===== config.mk =====
export PLATFORM = asap7
export DESIGN_NAME = seq_bit_serializer_flat
export DESIGN_NICKNAME = d
export VERILOG_FILES = /design/src/rtl/seq_bit_serializer_if.sv /design/src/rtl/seq_bit_serializer.sv /design/src/flat_wrapper.sv
export SDC_FILE = /design/constraint.sdc
export NUM_CORES = 1
export LEC_CHECK = 0
export CORE_MARGIN = 0.75
export CORE_UTILIZATION = 25
export CORNER = BC
export CTS_BUF_LIST = BUFx4_ASAP7_75t_R
export CTS_CLUSTER_SIZE = 25
export DETAILED_ROUTE_END_ITERATION = 10
export DONT_BUFFER_PORTS = 1
export GPL_ROUTABILITY_DRIVEN = 0
export HOLD_SLACK_MARGIN = 5.0
export SLEW_MARGIN = 20
export SYNTH_ARGS = -nofsm -noshare
export SYNTH_HDL_FRONTEND = slang
export SYNTH_SLANG_ARGS = --single-unit

===== constraint.sdc =====
# times in ps, capacitances in fF
create_clock -name clk -period 440 [get_ports clk]
set_input_delay 88 -clock clk [delete_from_list [all_inputs] [get_ports clk]]
set_output_delay 88 -clock clk [all_outputs]
set_load 1 [all_outputs]

===== src/rtl/seq_bit_serializer_if.sv =====
// Bus bundle for seq_bit_serializer: parallel word input with handshake plus serial output side.
// Handshake: a word transfers on a posedge where in_valid & in_ready are both 1; the producer
// holds in_data/in_valid stable while in_valid & !in_ready; in_ready never depends on in_valid.
interface seq_bit_serializer_if #(
  parameter int WIDTH = 8
);
  logic [WIDTH-1:0] in_data;
  logic             in_valid;
  logic             in_ready;
  logic             ser_d;
  logic             ser_valid;
  logic             busy;
  logic [15:0]      words_sent;

  modport master (
    output in_data, in_valid,
    input  in_ready, ser_d, ser_valid, busy, words_sent
  );

  modport slave (
    input  in_data, in_valid,
    output in_ready, ser_d, ser_valid, busy, words_sent
  );
endinterface


===== src/rtl/seq_bit_serializer.sv =====
// Parallel-to-serial feeder: one bit per clock on ser_d, one-word holding buffer for gapless
// streaming, IDLE_BIT driven between words.
module seq_bit_serializer #(
  parameter int   WIDTH     = 8,
  parameter bit   MSB_FIRST = 1'b1,
  parameter logic IDLE_BIT  = 1'b1
) (
  input  logic                  clk,
  input  logic                  rst,
  seq_bit_serializer_if.slave   bus,
  output logic                  state_dbg   // 1 while in SHIFT
);
  localparam int CW = $clog2(WIDTH);

  typedef enum logic {IDLE, SHIFT} state_t;

  state_t           state, state_n;
  logic [WIDTH-1:0] sh, sh_n;
  logic [WIDTH-1:0] hold, hold_n;
  logic             hold_full, hold_full_n;
  logic [CW-1:0]    bit_cnt, bit_cnt_n;
  logic             ser_d_q, ser_d_n;
  logic             ser_valid_q, ser_valid_n;
  logic [15:0]      ws, ws_n;
  logic             accept;
  logic             last_bit;

  // sh always holds the bits not yet driven; head() is the next one out.
  function automatic logic head(input logic [WIDTH-1:0] w);
    return MSB_FIRST ? w[WIDTH-1] : w[0];
  endfunction

  function automatic logic [WIDTH-1:0] advance(input logic [WIDTH-1:0] w);
    return MSB_FIRST ? (w << 1) : (w >> 1);
  endfunction

  assign accept   = bus.in_valid & ~hold_full;
  assign last_bit = (bit_cnt == CW'(WIDTH - 1));

  always_comb begin
    state_n     = state;
    sh_n        = sh;
    hold_n      = hold;
    hold_full_n = hold_full;
    bit_cnt_n   = bit_cnt;
    ser_d_n     = ser_d_q;
    ser_valid_n = ser_valid_q;
    ws_n        = ws;
    unique case (state)
      IDLE: begin
        ser_d_n     = IDLE_BIT;
        ser_valid_n = 1'b0;
        if (accept) begin
          state_n     = SHIFT;
          bit_cnt_n   = '0;
          ser_d_n     = head(bus.in_data);
          sh_n        = advance(bus.in_data);
          ser_valid_n = 1'b1;
        end
      end
      SHIFT: begin
        if (last_bit) begin
          ws_n      = ws + 16'd1;
          bit_cnt_n = '0;
          if (hold_full) begin
            ser_d_n     = head(hold);
            sh_n        = advance(hold);
            hold_full_n = 1'b0;
          end else if (accept) begin
            // Hold is empty at the boundary, so a fresh word goes straight into sh.
            ser_d_n = head(bus.in_data);
            sh_n    = advance(bus.in_data);
          end else begin
            state_n     = IDLE;
            ser_valid_n = 1'b0;
            ser_d_n     = IDLE_BIT;
          end
        end else begin
          bit_cnt_n = bit_cnt + 1'b1;
          ser_d_n   = head(sh);
          sh_n      = advance(sh);
          if (accept) begin
            hold_n      = bus.in_data;
            hold_full_n = 1'b1;
          end
        end
      end
      default: state_n = IDLE;
    endcase
  end

  always_ff @(posedge clk) begin
    if (rst) begin
      state       <= IDLE;
      sh          <= '0;
      hold        <= '0;
      hold_full   <= 1'b0;
      bit_cnt     <= '0;
      ser_d_q     <= IDLE_BIT;
      ser_valid_q <= 1'b0;
      ws          <= '0;
    end else begin
      state       <= state_n;
      sh          <= sh_n;
      hold        <= hold_n;
      hold_full   <= hold_full_n;
      bit_cnt     <= bit_cnt_n;
      ser_d_q     <= ser_d_n;
      ser_valid_q <= ser_valid_n;
      ws          <= ws_n;
    end
  end

  assign bus.in_ready   = ~hold_full;
  assign bus.busy       = (state == SHIFT) | hold_full;
  assign bus.ser_d      = ser_d_q;
  assign bus.ser_valid  = ser_valid_q;
  assign bus.words_sent = ws;
  assign state_dbg      = (state == SHIFT);
endmodule


===== src/flat_wrapper.sv =====
// flat-port wrapper written by rule: the top's interface ports become plain ports
module seq_bit_serializer_flat 
#(
  parameter int   WIDTH     = 8,
  parameter bit   MSB_FIRST = 1'b1,
  parameter logic IDLE_BIT  = 1'b1
)
  (clk, rst, state_dbg, bus_in_data, bus_in_valid, bus_in_ready, bus_ser_d, bus_ser_valid, bus_busy, bus_words_sent);
  seq_bit_serializer_if #(.WIDTH(WIDTH)) bus_i ();
  input  logic clk;
  input  logic rst;
  output logic state_dbg;
  input wire logic [$bits(bus_i.in_data)-1:0] bus_in_data;
  input wire logic [$bits(bus_i.in_valid)-1:0] bus_in_valid;
  output wire logic [$bits(bus_i.in_ready)-1:0] bus_in_ready;
  output wire logic [$bits(bus_i.ser_d)-1:0] bus_ser_d;
  output wire logic [$bits(bus_i.ser_valid)-1:0] bus_ser_valid;
  output wire logic [$bits(bus_i.busy)-1:0] bus_busy;
  output wire logic [$bits(bus_i.words_sent)-1:0] bus_words_sent;
  assign bus_i.in_data = bus_in_data;
  assign bus_i.in_valid = bus_in_valid;
  assign bus_in_ready = bus_i.in_ready;
  assign bus_ser_d = bus_i.ser_d;
  assign bus_ser_valid = bus_i.ser_valid;
  assign bus_busy = bus_i.busy;
  assign bus_words_sent = bus_i.words_sent;
  seq_bit_serializer #(.WIDTH(WIDTH), .MSB_FIRST(MSB_FIRST), .IDLE_BIT(IDLE_BIT)) u_core (.clk(clk), .rst(rst), .bus(bus_i), .state_dbg(state_dbg));
endmodule

==> flow_summary_export.csv, run 1 <==
group,metric,value,unit
routing,firstDrtPassIters,3,
cells_and_area,fillCellCount,469,
place,placed_cell_area,27.6,um^2
routing,drt_iter0_drc,50,
synthesis,yosysWarnings,1,
setup_path,critPathLaunchType,"flop",
global_route,grt_pass1_vias,1527,
pwr,power.total,254,uW
floorplanning,start_util,25.4,%
setup_path,worst_path_dominant_cell_family,"simple AND/OR/NAND/NOR gates",
timing,fin_crit,231,ps
synthesis,synthDistinctLibCells,27,
place,io_buffers,0,
cells_and_area,final_area,28.3,um^2
global_route,grt_remaining_overflow,0,
clock_network,cts_tree,"done",
synthesis,synth.top_cell.area_share,42.3,%
timing,max_slew_margin,50.4,%
run_status,status,"finished clean",
floorplanning,die_h,11.9,um
pwr,ir_drop,2340,uV
clock_network,cts_sinks,39,
cells_and_area,final_cell_mix,"DFFHQNx1, INVx1, NAND2x1",
clock_network,cts_hold_buf,0,
synthesis,synth_seq_cells,39,
setup_path,crit_chain,"NAND2x1 -> OR3x1 -> OA211x2",
timing,fin_worst_skew,2.31,ps
min_path,hold_class,"input pin to flop",
clock_network,insertion_delay,43,ps
timing,holdWs,38.3,ps
timing,max_freq,4320,MHz
cells_and_area,syn2layout_area_growth,5.48,%
setup_path,required,475,ps
routing,ant_nets,0,
floorplanning,core-area,106,um^2
setup_path,crit_buf_inv,0,
cells_and_area,post_route_cells_drive_above_1_share,29.9,%
place,dp_cells,262,
min_path,min_delay_path_depth,1,
setup_path,end_kind,"flop",
pwr,p_per_area,8980,mW/mm^2
synthesis,synthesis.nets,213,
clock_network,cts_max_level,2,
routing,drc,0,
global_route,track_usage,4.25,%
setup_path,arrival,267,ps
synthesis,syn_inst,202,
synthesis,synth_area,26.9,um^2
synthesis,syn_avg_cell_area,0.133,um^2
setup_path,crit_path_top_delay_cell,"NAND2x1",
clock_network,path_clk_slew,18,ps
timing,setup_viol,0,
setup_path,crit_path_max_fanout,19,
floorplanning,die_area,141,um^2
setup_path,cp.depth,3,
synthesis,synthTopCellsByArea,"DFFHQNx1, OA211x2, NAND2x1",
timing,fin_setup_tns,0,ps
timing,drv_slew,0,
clock_network,cts_made_buffers,5,
setup_path,r2r_cells,3,
timing,rsz0062_at_grt,"false",
cells_and_area,final_common_cell,"DFFHQNx1",
clock_network,cts_setup_buffers,0,
setup_path,crit_type,"flop to flop",
global_route,grt_pass1_wl,756,um
cells_and_area,fin_cells,270,
setup_path,max_stage_delay,71,ps
synthesis,seq_area_frac_synth,42.3,%
place,dp_hpwl,329,um
clock_network,clockBufferDepth,2,
floorplanning,die_w,11.9,um
cells_and_area,finalNetCount,204,
global_route,grt_max_degree,34,
routing,wl_per_cell,1.74,um
run,cap_violations,0,
pwr,leakagePower,0.0158,uW
floorplanning,row_count,38,
routing,num_vias,1696,
timing,tightest_slew,159,ps
timing,post-route-period-util,52.6,%
clock_network,cts-root-buf,"BUFx4",
floorplanning,io_pins,32,
cells_and_area,antenna_cells,0,
clock_network,ctsResizeCount,0,
timing,finalHoldViolations,0,
routing,wirelength,470,um
synthesis,synth_top_cell_by_area,"DFFHQNx1",
routing,routed_via_density,6.28,
## metal layers
metal	up-vias	global-route usage, %	wire, um
M7	-	0	0
M6	0	0	0
M5	0	1.66	23
M4	23	1.75	32
M3	83	7.32	210
M2	919	10.3	203
M1	671	-	-
## final timing paths
check,start,to,slack [ps]
hold reg to reg,u_core.sh[0]$_SDFF_PP0_,u_core.sh[0]$_SDFF_PP0_,45
hold / removal,rst,u_core.bit_cnt[2]$_SDFFE_PP0P_,38
setup reg to reg,u_core.hold_full$_SDFFE_PP0P_,u_core.hold[2]$_SDFFE_PP0P_,209
setup / recovery,u_core.hold_full$_SDFFE_PP0P_,u_core.hold[2]$_SDFFE_PP0P_,209
## cell families after synthesis
kind of cell              synth area share [%]
and+or+nand+nor                           22.0
AOI/OAI and AO/OA                         24.3
buffers and inverters                     9.61
DFF                                       42.3
xor gates and xnor gates                  1.79
## per-stage QoR
| step | util, % | setup slack (ps) |
|---|---|---|
| after floorplan | - | 216 |
| after global placement | 26.1 | 188 |
| after detailed placement | 26.1 | 186 |
| after CTS | 26.8 | 207 |
| after global routing | 26.8 | 198 |
| final | 26.8 | 209 |
## state kept, by name, indices dropped and copies added (netlist names)
register               cells
u_core.bit_cnt             3
u_core.bus.ser_d           1
u_core.bus.ser_valid       1
u_core.bus.words_sent     16
u_core.hold                8
u_core.hold_full           1
u_core.sh                  8
u_core.state_dbg           1
## cell type report
cell class                      count  area (um^2)  share of cell area [%]
Multi-Input combinational cell    122         12.9                    45.5
Sequential cell                    39         11.4                    40.1
Tap cell                           76         2.22                    7.82
Inverter                           25         1.09                    3.86
Clock buffer                        5        0.510                    1.80
Clock inverter                      3        0.233                   0.823
## Yosys cell counts (all sizes together)
library cell / n
DFFHQN: 39
INV: 25
NAND2: 23
OA211: 20
BUF: 16
OA21: 11
AND3: 9
OAI21: 9
OR3: 9
OAI22: 7
OR4: 7
OR2: 5
AO21: 4
AOI21: 4
AND2: 3
NOR2: 3
XNOR2: 3
OR5: 2
AND4: 1
AOI211: 1
NOR3: 1
## power breakdown
part | switching [uW] | internal [uW] | leakage (uW)
logic | 13.2 | 13.8 | 0.00888
registers | 6.49 | 140 | 0.00635
clock network | 49.2 | 31.2 | 0.000544
No activity file was read; power rests on OpenSTA's default activity.
==> run 2: changes to the inputs <==
--- a/config.mk
+++ b/config.mk
@@ -5,6 +5,7 @@
 export SDC_FILE = /design/constraint.sdc
 export NUM_CORES = 1
 export LEC_CHECK = 0
+export ABC_AREA = 1
 export CORE_MARGIN = 0.75
 export CORE_UTILIZATION = 25
 export CORNER = BC
==> constraint.sdc (replaced) <==
# times in ps, capacitances in fF
create_clock -name clk -period 230 [get_ports clk]
set_input_delay 46 -clock clk [delete_from_list [all_inputs] [get_ports clk]]
set_output_delay 46 -clock clk [all_outputs]
set_load 1 [all_outputs]
==> run 2 against run 1 <==
  * Utilization is 1.5 points higher
  * Clock power is 100% higher
  * First-iteration DRC count is 40% lower
  * Critical path depth is 3 higher
  * Flip-flop and latch count stayed put
  * Critical path type unchanged
  * Largest cell class unchanged
  * Largest power group unchanged
==> flow_summary_export.csv, run 2 <==
group,metric,value,unit
setup_path,critPathLaunchType,"flop",
routing,drc,0,
setup_path,required,265,ps
setup_path,worst_path_dominant_cell_family,"simple AND/OR/NAND/NOR gates",
clock_network,cts_sinks,39,
pwr,power.total,517,uW
synthesis,yosys.area_share.simple,32.2,%
synthesis,synth.top_cell.area_share,37.2,%
timing,rsz0062_at_grt,"false",
timing,fin_worst_skew,2.17,ps
synthesis,synth_area,30.6,um^2
setup_path,end_kind,"flop",
cells_and_area,finalNetCount,264,
setup_path,r2r_cells,6,
global_route,track_usage,4.47,%
clock_network,cts_max_level,2,
place,dp_hpwl,406,um
routing,wl_m4,53,um
synthesis,async_flop_share,0,%
global_route,grt_pass1_wl,908,um
floorplanning,core-area,119,um^2
synthesis,synthesis.nets,258,
cells_and_area,antenna_cells,0,
timing,max_freq,5300,MHz
setup_path,crit_path_top_delay_cell,"DFFHQNx1",
synthesis,synthDistinctLibCells,26,
timing,finalHoldViolations,0,
synthesis,synth-xor-area-share,0,%
routing,num_vias,1951,
global_route,grt_max_degree,23,
timing,drv_slew,0,
clock_network,cts_made_buffers,5,
setup_path,crit_path_max_fanout,9,
routing,ant_nets,0,
timing,tightest_slew,74.4,ps
floorplanning,die_h,12.6,um
pwr,p_per_area,15400,mW/mm^2
clock_network,cts_tree,"done",
routing,wirelength,559,um
setup_path,max_stage_delay,49,ps
setup_path,crit_buf_inv,1,
place,dp_slack,37.4,ps
routing,firstDrtPassIters,2,
routing,wl_m2,244,um
setup_path,cpMostUsedCell,"NAND2x1",
setup_path,crit_chain,"NOR2x2 -> NAND2x2 -> BUFx3 -> NAND2x1 -> NAND2x1 -> OA211x2",
min_path,min_delay_path_depth,2,
timing,max_slew_margin,76.8,%
timing,setup_viol,0,
synthesis,syn_inst,247,
synthesis,synth_seq_cells,39,
synthesis,ys.flop_type,"DFFHQNx1",
global_route,grt_remaining_overflow,0,
clock_network,ctsResizeCount,0,
cells_and_area,final_cell_mix,"INVx1, DFFHQNx1, NAND2x1",
floorplanning,row_count,40,
synthesis,yosysMostFrequentCell,"INVx1",
clock_network,insertion_delay,42,ps
timing,fin_setup_tns,0,ps
setup_path,crit_type,"flop to flop",
synthesis,synth_comb_area_leader,"simple AND/OR/NAND/NOR gates",
clock_network,clockBufferDepth,2,
pwr,ir_drop,5110,uV
global_route,grt_pass1_vias,1825,
run,cap_violations,0,
place,io_buffers,0,
routing,routed_via_density,5.84,
cells_and_area,post_route_cells_drive_above_1_share,27.2,%
synthesis,yosysWarnings,1,
routing,m3_length,249,um
synthesis,synth_compound_area_share,22.4,%
setup_path,r2r_slack,41,ps
clock_network,path_clk_slew,17,ps
clock_network,cts-root-buf,"BUFx4",
floorplanning,die_w,12.6,um
routing,drt_iter0_drc,30,
cells_and_area,final_common_cell,"INVx1",
floorplanning,die_area,158,um^2
setup_path,cp.depth,6,
synthesis,synth_top_cell_by_area,"DFFHQNx1",
synthesis,seq_area_frac_synth,37.2,%
synthesis,synthTopCellsByArea,"DFFHQNx1, NAND2x1, OA21x2",
floorplanning,start_util,25.7,%
run_status,status,"finished clean",
floorplanning,io_pins,32,
setup_path,arrival,224,ps
pwr,leakagePower,0.0189,uW
min_path,hold_class,"input pin to flop",
timing,fin_crit,189,ps
cells_and_area,largest_reg_flops,16,
timing,post-route-period-util,82.1,%
routing,wl_per_cell,1.67,um
timing,timing.final.ws_setup,41.3,ps
synthesis,syn_avg_cell_area,0.124,um^2
synthesis,synth_commonest_cells,"INVx1, DFFHQNx1, NAND2x1, NOR2x1, OA21x2",
synthesis,yosys.area_share.adder,0,%
cells_and_area,syn2layout_area_growth,10.1,%
run 2: what timing repair did:
action	4_1_cts	5_1_grt
setup buffers	0	0
hold buffers	1	0
endpoints found under the hold margin	7	0
run 2: layout make-up:
| cell class | count | area [um^2] |
|---|---|---|
| clock buffer | 7 | 0.714 |
| clock inverter | 1 | 0.0583 |
| sequential | 39 | 11.4 |
| inverter | 44 | 2.01 |
| tap | 80 | 2.33 |
| timing repair buffer | 5 | 0.481 |
| fill | 535 | 85.3 |
| multi-input combinational | 158 | 16.7 |
run 2: where the power goes:
| group | internal [uW] | switching, uW |
|---|---|---|
| clock | 74.1 | 88.8 |
| sequential | 270 | 8.67 |
| combinational | 35.3 | 40.2 |
| total | 380 | 138 |
run 2: logic make-up (layout without fill, tap and decap cells):
| family | Yosys count | after routing |
|---|---|---|
| AND/OR/NAND/NOR | 93 | 93 |
| flip-flops | 39 | 39 |
| buffers and inverters | 50 | 57 |
| AO/OA/AOI/OAI | 65 | 65 |
run 2: worst paths after layout:
path                                  startpoint                                    end
setup / recovery  u_core.bit_cnt[0]$_SDFFE_PP0P_            u_core.hold[2]$_SDFFE_PP0P_
hold reg to reg          u_core.sh[7]$_SDFF_PP0_            u_core.bus.ser_d$_SDFF_PP1_
setup reg to reg  u_core.bit_cnt[0]$_SDFFE_PP0P_            u_core.hold[2]$_SDFFE_PP0P_
hold / removal                               rst  u_core.bus.words_sent[9]$_SDFFE_PP0P_
run 2: stage by stage:
stage,area (um^2),hold WS [ps],utilization [%],std cells
final,33.7,6.68,28.3,334
after global routing,33.7,5.57,28.3,334
after CTS,33.7,6.40,28.3,334
after detailed placement,32.8,36.1,27.6,325
after global placement,32.8,37.2,27.6,325
after floorplan,30.6,35.3,-,247
run 2: per-layer routing:
layer	track usage (%)	part of all wire [%]
M2	10.7	44
M3	8.00	45
M4	2.39	9.5
M5	0.893	2.0
M6	0	0
M7	0	0
==> run 3: changes to the inputs <==
==> constraint.sdc (replaced) <==
# times in ps, capacitances in fF
create_clock -name clk -period 190 [get_ports clk]
set_input_delay 38 -clock clk [delete_from_list [all_inputs] [get_ports clk]]
set_output_delay 38 -clock clk [all_outputs]
set_load 1 [all_outputs]
==> run 3 against run 2 <==
  * Routed wire length is 0.72% lower
  * Total power is 18% higher
  * Global-route usage is 0.078 points lower
  * Design area is 1.3% higher
  * Critical endpoint is now u_core.sh[1]$_SDFF_PP0_
  * Sequential share of layout area is 0.43 points lower
  * Die area stayed put
  * Combinational power is 29% higher
  * Clock-buffer cell count is 2 lower
  * First-iteration DRC count is 97% higher
  * Non-clock buffer count is 7 higher
  * Fmax is 9.7% higher
==> flow_summary_export.csv, run 3 (synthesized netlist as in run 2, its figures left out) <==
group,metric,value,unit
run_status,status,"finished clean",
floorplanning,die_area,158,um^2
setup_path,arrival,207,ps
global_route,grt_pass1_vias,1875,
routing,ant_nets,0,
cells_and_area,final_common_cell,"INVx1",
setup_path,required,225,ps
cells_and_area,antenna_cells,0,
clock_network,clockBufferDepth,2,
routing,wl_per_cell,1.63,um
clock_network,insertion_delay,42,ps
min_path,hold_class,"input pin to flop",
timing,fin_worst_skew,2.00,ps
place,dp_slack,14.8,ps
timing,tightest_slew,75.0,ps
place,dp_hpwl,405,um
floorplanning,io_pins,32,
routing,drc,0,
cells_and_area,final_cell_mix,"INVx1, DFFHQNx1, NAND2x1",
clock_network,cts_tree,"done",
routing,routed_via_density,5.81,
setup_path,critPathLaunchType,"flop",
clock_network,cts_sinks,39,
global_route,grt_pass1_wl,902,um
timing,max_freq,5810,MHz
min_path,min_delay_path_depth,3,
setup_path,crit_type,"flop to flop",
global_route,grt_remaining_overflow,0,
pwr,ir_drop,6110,uV
pwr,p_per_area,17900,mW/mm^2
setup_path,end_kind,"flop",
global_route,track_usage,4.39,%
cells_and_area,largest_reg_flops,16,
timing,setup_viol,0,
floorplanning,row_count,40,
floorplanning,die_h,12.6,um
routing,num_vias,1982,
floorplanning,die_w,12.6,um
clock_network,cts_setup_buffers,0,
cells_and_area,fillCellCount,553,
floorplanning,start_util,25.7,%
timing,fin_setup_tns,0,ps
setup_path,r2r_cells,6,
timing,rsz0062_at_grt,"false",
timing,post-route-period-util,90.5,%
timing,fin_crit,172,ps
floorplanning,core-area,119,um^2
global_route,grt_max_degree,22,
cells_and_area,post_route_cells_drive_above_1_share,29.1,%
clock_network,cts_max_level,2,
clock_network,cts_made_buffers,5,
cells_and_area,finalNetCount,271,
setup_path,crit_path_max_fanout,8,
clock_network,cts-root-buf,"BUFx4",
place,io_buffers,0,
clock_network,path_clk_slew,17,ps
timing,drv_slew,0,
routing,wirelength,555,um
timing,finalHoldViolations,0,
pwr,leakagePower,0.0194,uW
routing,firstDrtPassIters,3,
timing,timing.final.ws_setup,18.0,ps
timing,max_slew_margin,76.6,%
run,cap_violations,0,
routing,drt_iter0_drc,59,
cells_and_area,syn2layout_area_growth,11.5,%
## run 3: changes by cell type in the layout (fill, tap and decap cells not counted)
cell / change
INVx2: +2
BUFx6f: -1
BUFx3: +6
BUFx2: +2
BUFx4: -2
## run 3: stage by stage
stage / utilization [%] / instance area [um^2] / hold slack (ps) / power, uW / instances
detailed placement: 27.9 / 33.2 / 34.9 / 443 / 330
floorplan: - / 30.6 / 35.3 / 432 / 247
global placement: 27.9 / 33.2 / 35.2 / 442 / 330
finish: 28.7 / 34.1 / 13.8 / 611 / 341
CTS: 28.7 / 34.1 / 13.4 / 616 / 341
global route: 28.7 / 34.1 / 12.0 / 630 / 341
## run 3: final cells by class
| type | instances | area, um^2 | area share, % |
|---|---|---|---|
| clock buffers | 5 | 0.510 | 1.50 |
| inverters | 44 | 2.01 | 5.90 |
| multi-input cells | 158 | 16.7 | 49.0 |
| clock inverters | 3 | 0.175 | 0.513 |
| well taps | 80 | 2.33 | 6.84 |
| repair buffers | 12 | 1.01 | 2.95 |
| flip-flops and latches | 39 | 11.4 | 33.3 |
## run 3: worst paths after layout
kind | startpoint | endpoint | slack [ps]
hold / removal | rst | u_core.bus.words_sent[8]$_SDFFE_PP0P_ | 14
setup / recovery | u_core.bit_cnt[0]$_SDFFE_PP0P_ | u_core.sh[1]$_SDFF_PP0_ | 18
setup reg to reg | u_core.bit_cnt[0]$_SDFFE_PP0P_ | u_core.sh[1]$_SDFF_PP0_ | 18
hold reg to reg | u_core.sh[7]$_SDFF_PP0_ | u_core.bus.ser_d$_SDFF_PP1_ | 37
## run 3: per-layer routing
metal	global-route usage [%]	vias up	wire, um
M7	0	-	0
M6	0	0	0
M5	0.842	0	6
M4	2.17	19	44
M3	7.89	72	257
M2	10.7	1077	247
M1	-	814	-
## run 3: critical path: stages (launching register included)
cell,delay [ps]
DFFHQNx1,48
NOR2x2,20
NAND2x2,19
NAND2x1,16
INVx1,27
AO21x1,19
OA21x2,15
## run 3: timing repair
action | CTS | global route
endpoints found under the hold margin | 13 | 0
gates resized for setup | 0 | 0
hold buffers | 3 | 0
endpoints found under the setup margin | 0 | 0
## run 3: power breakdown
part / internal, uW / switching, uW
clock: 68.4 / 108
sequential: 327 / 9.81
combinational: 46.8 / 51.0
total: 442 / 169
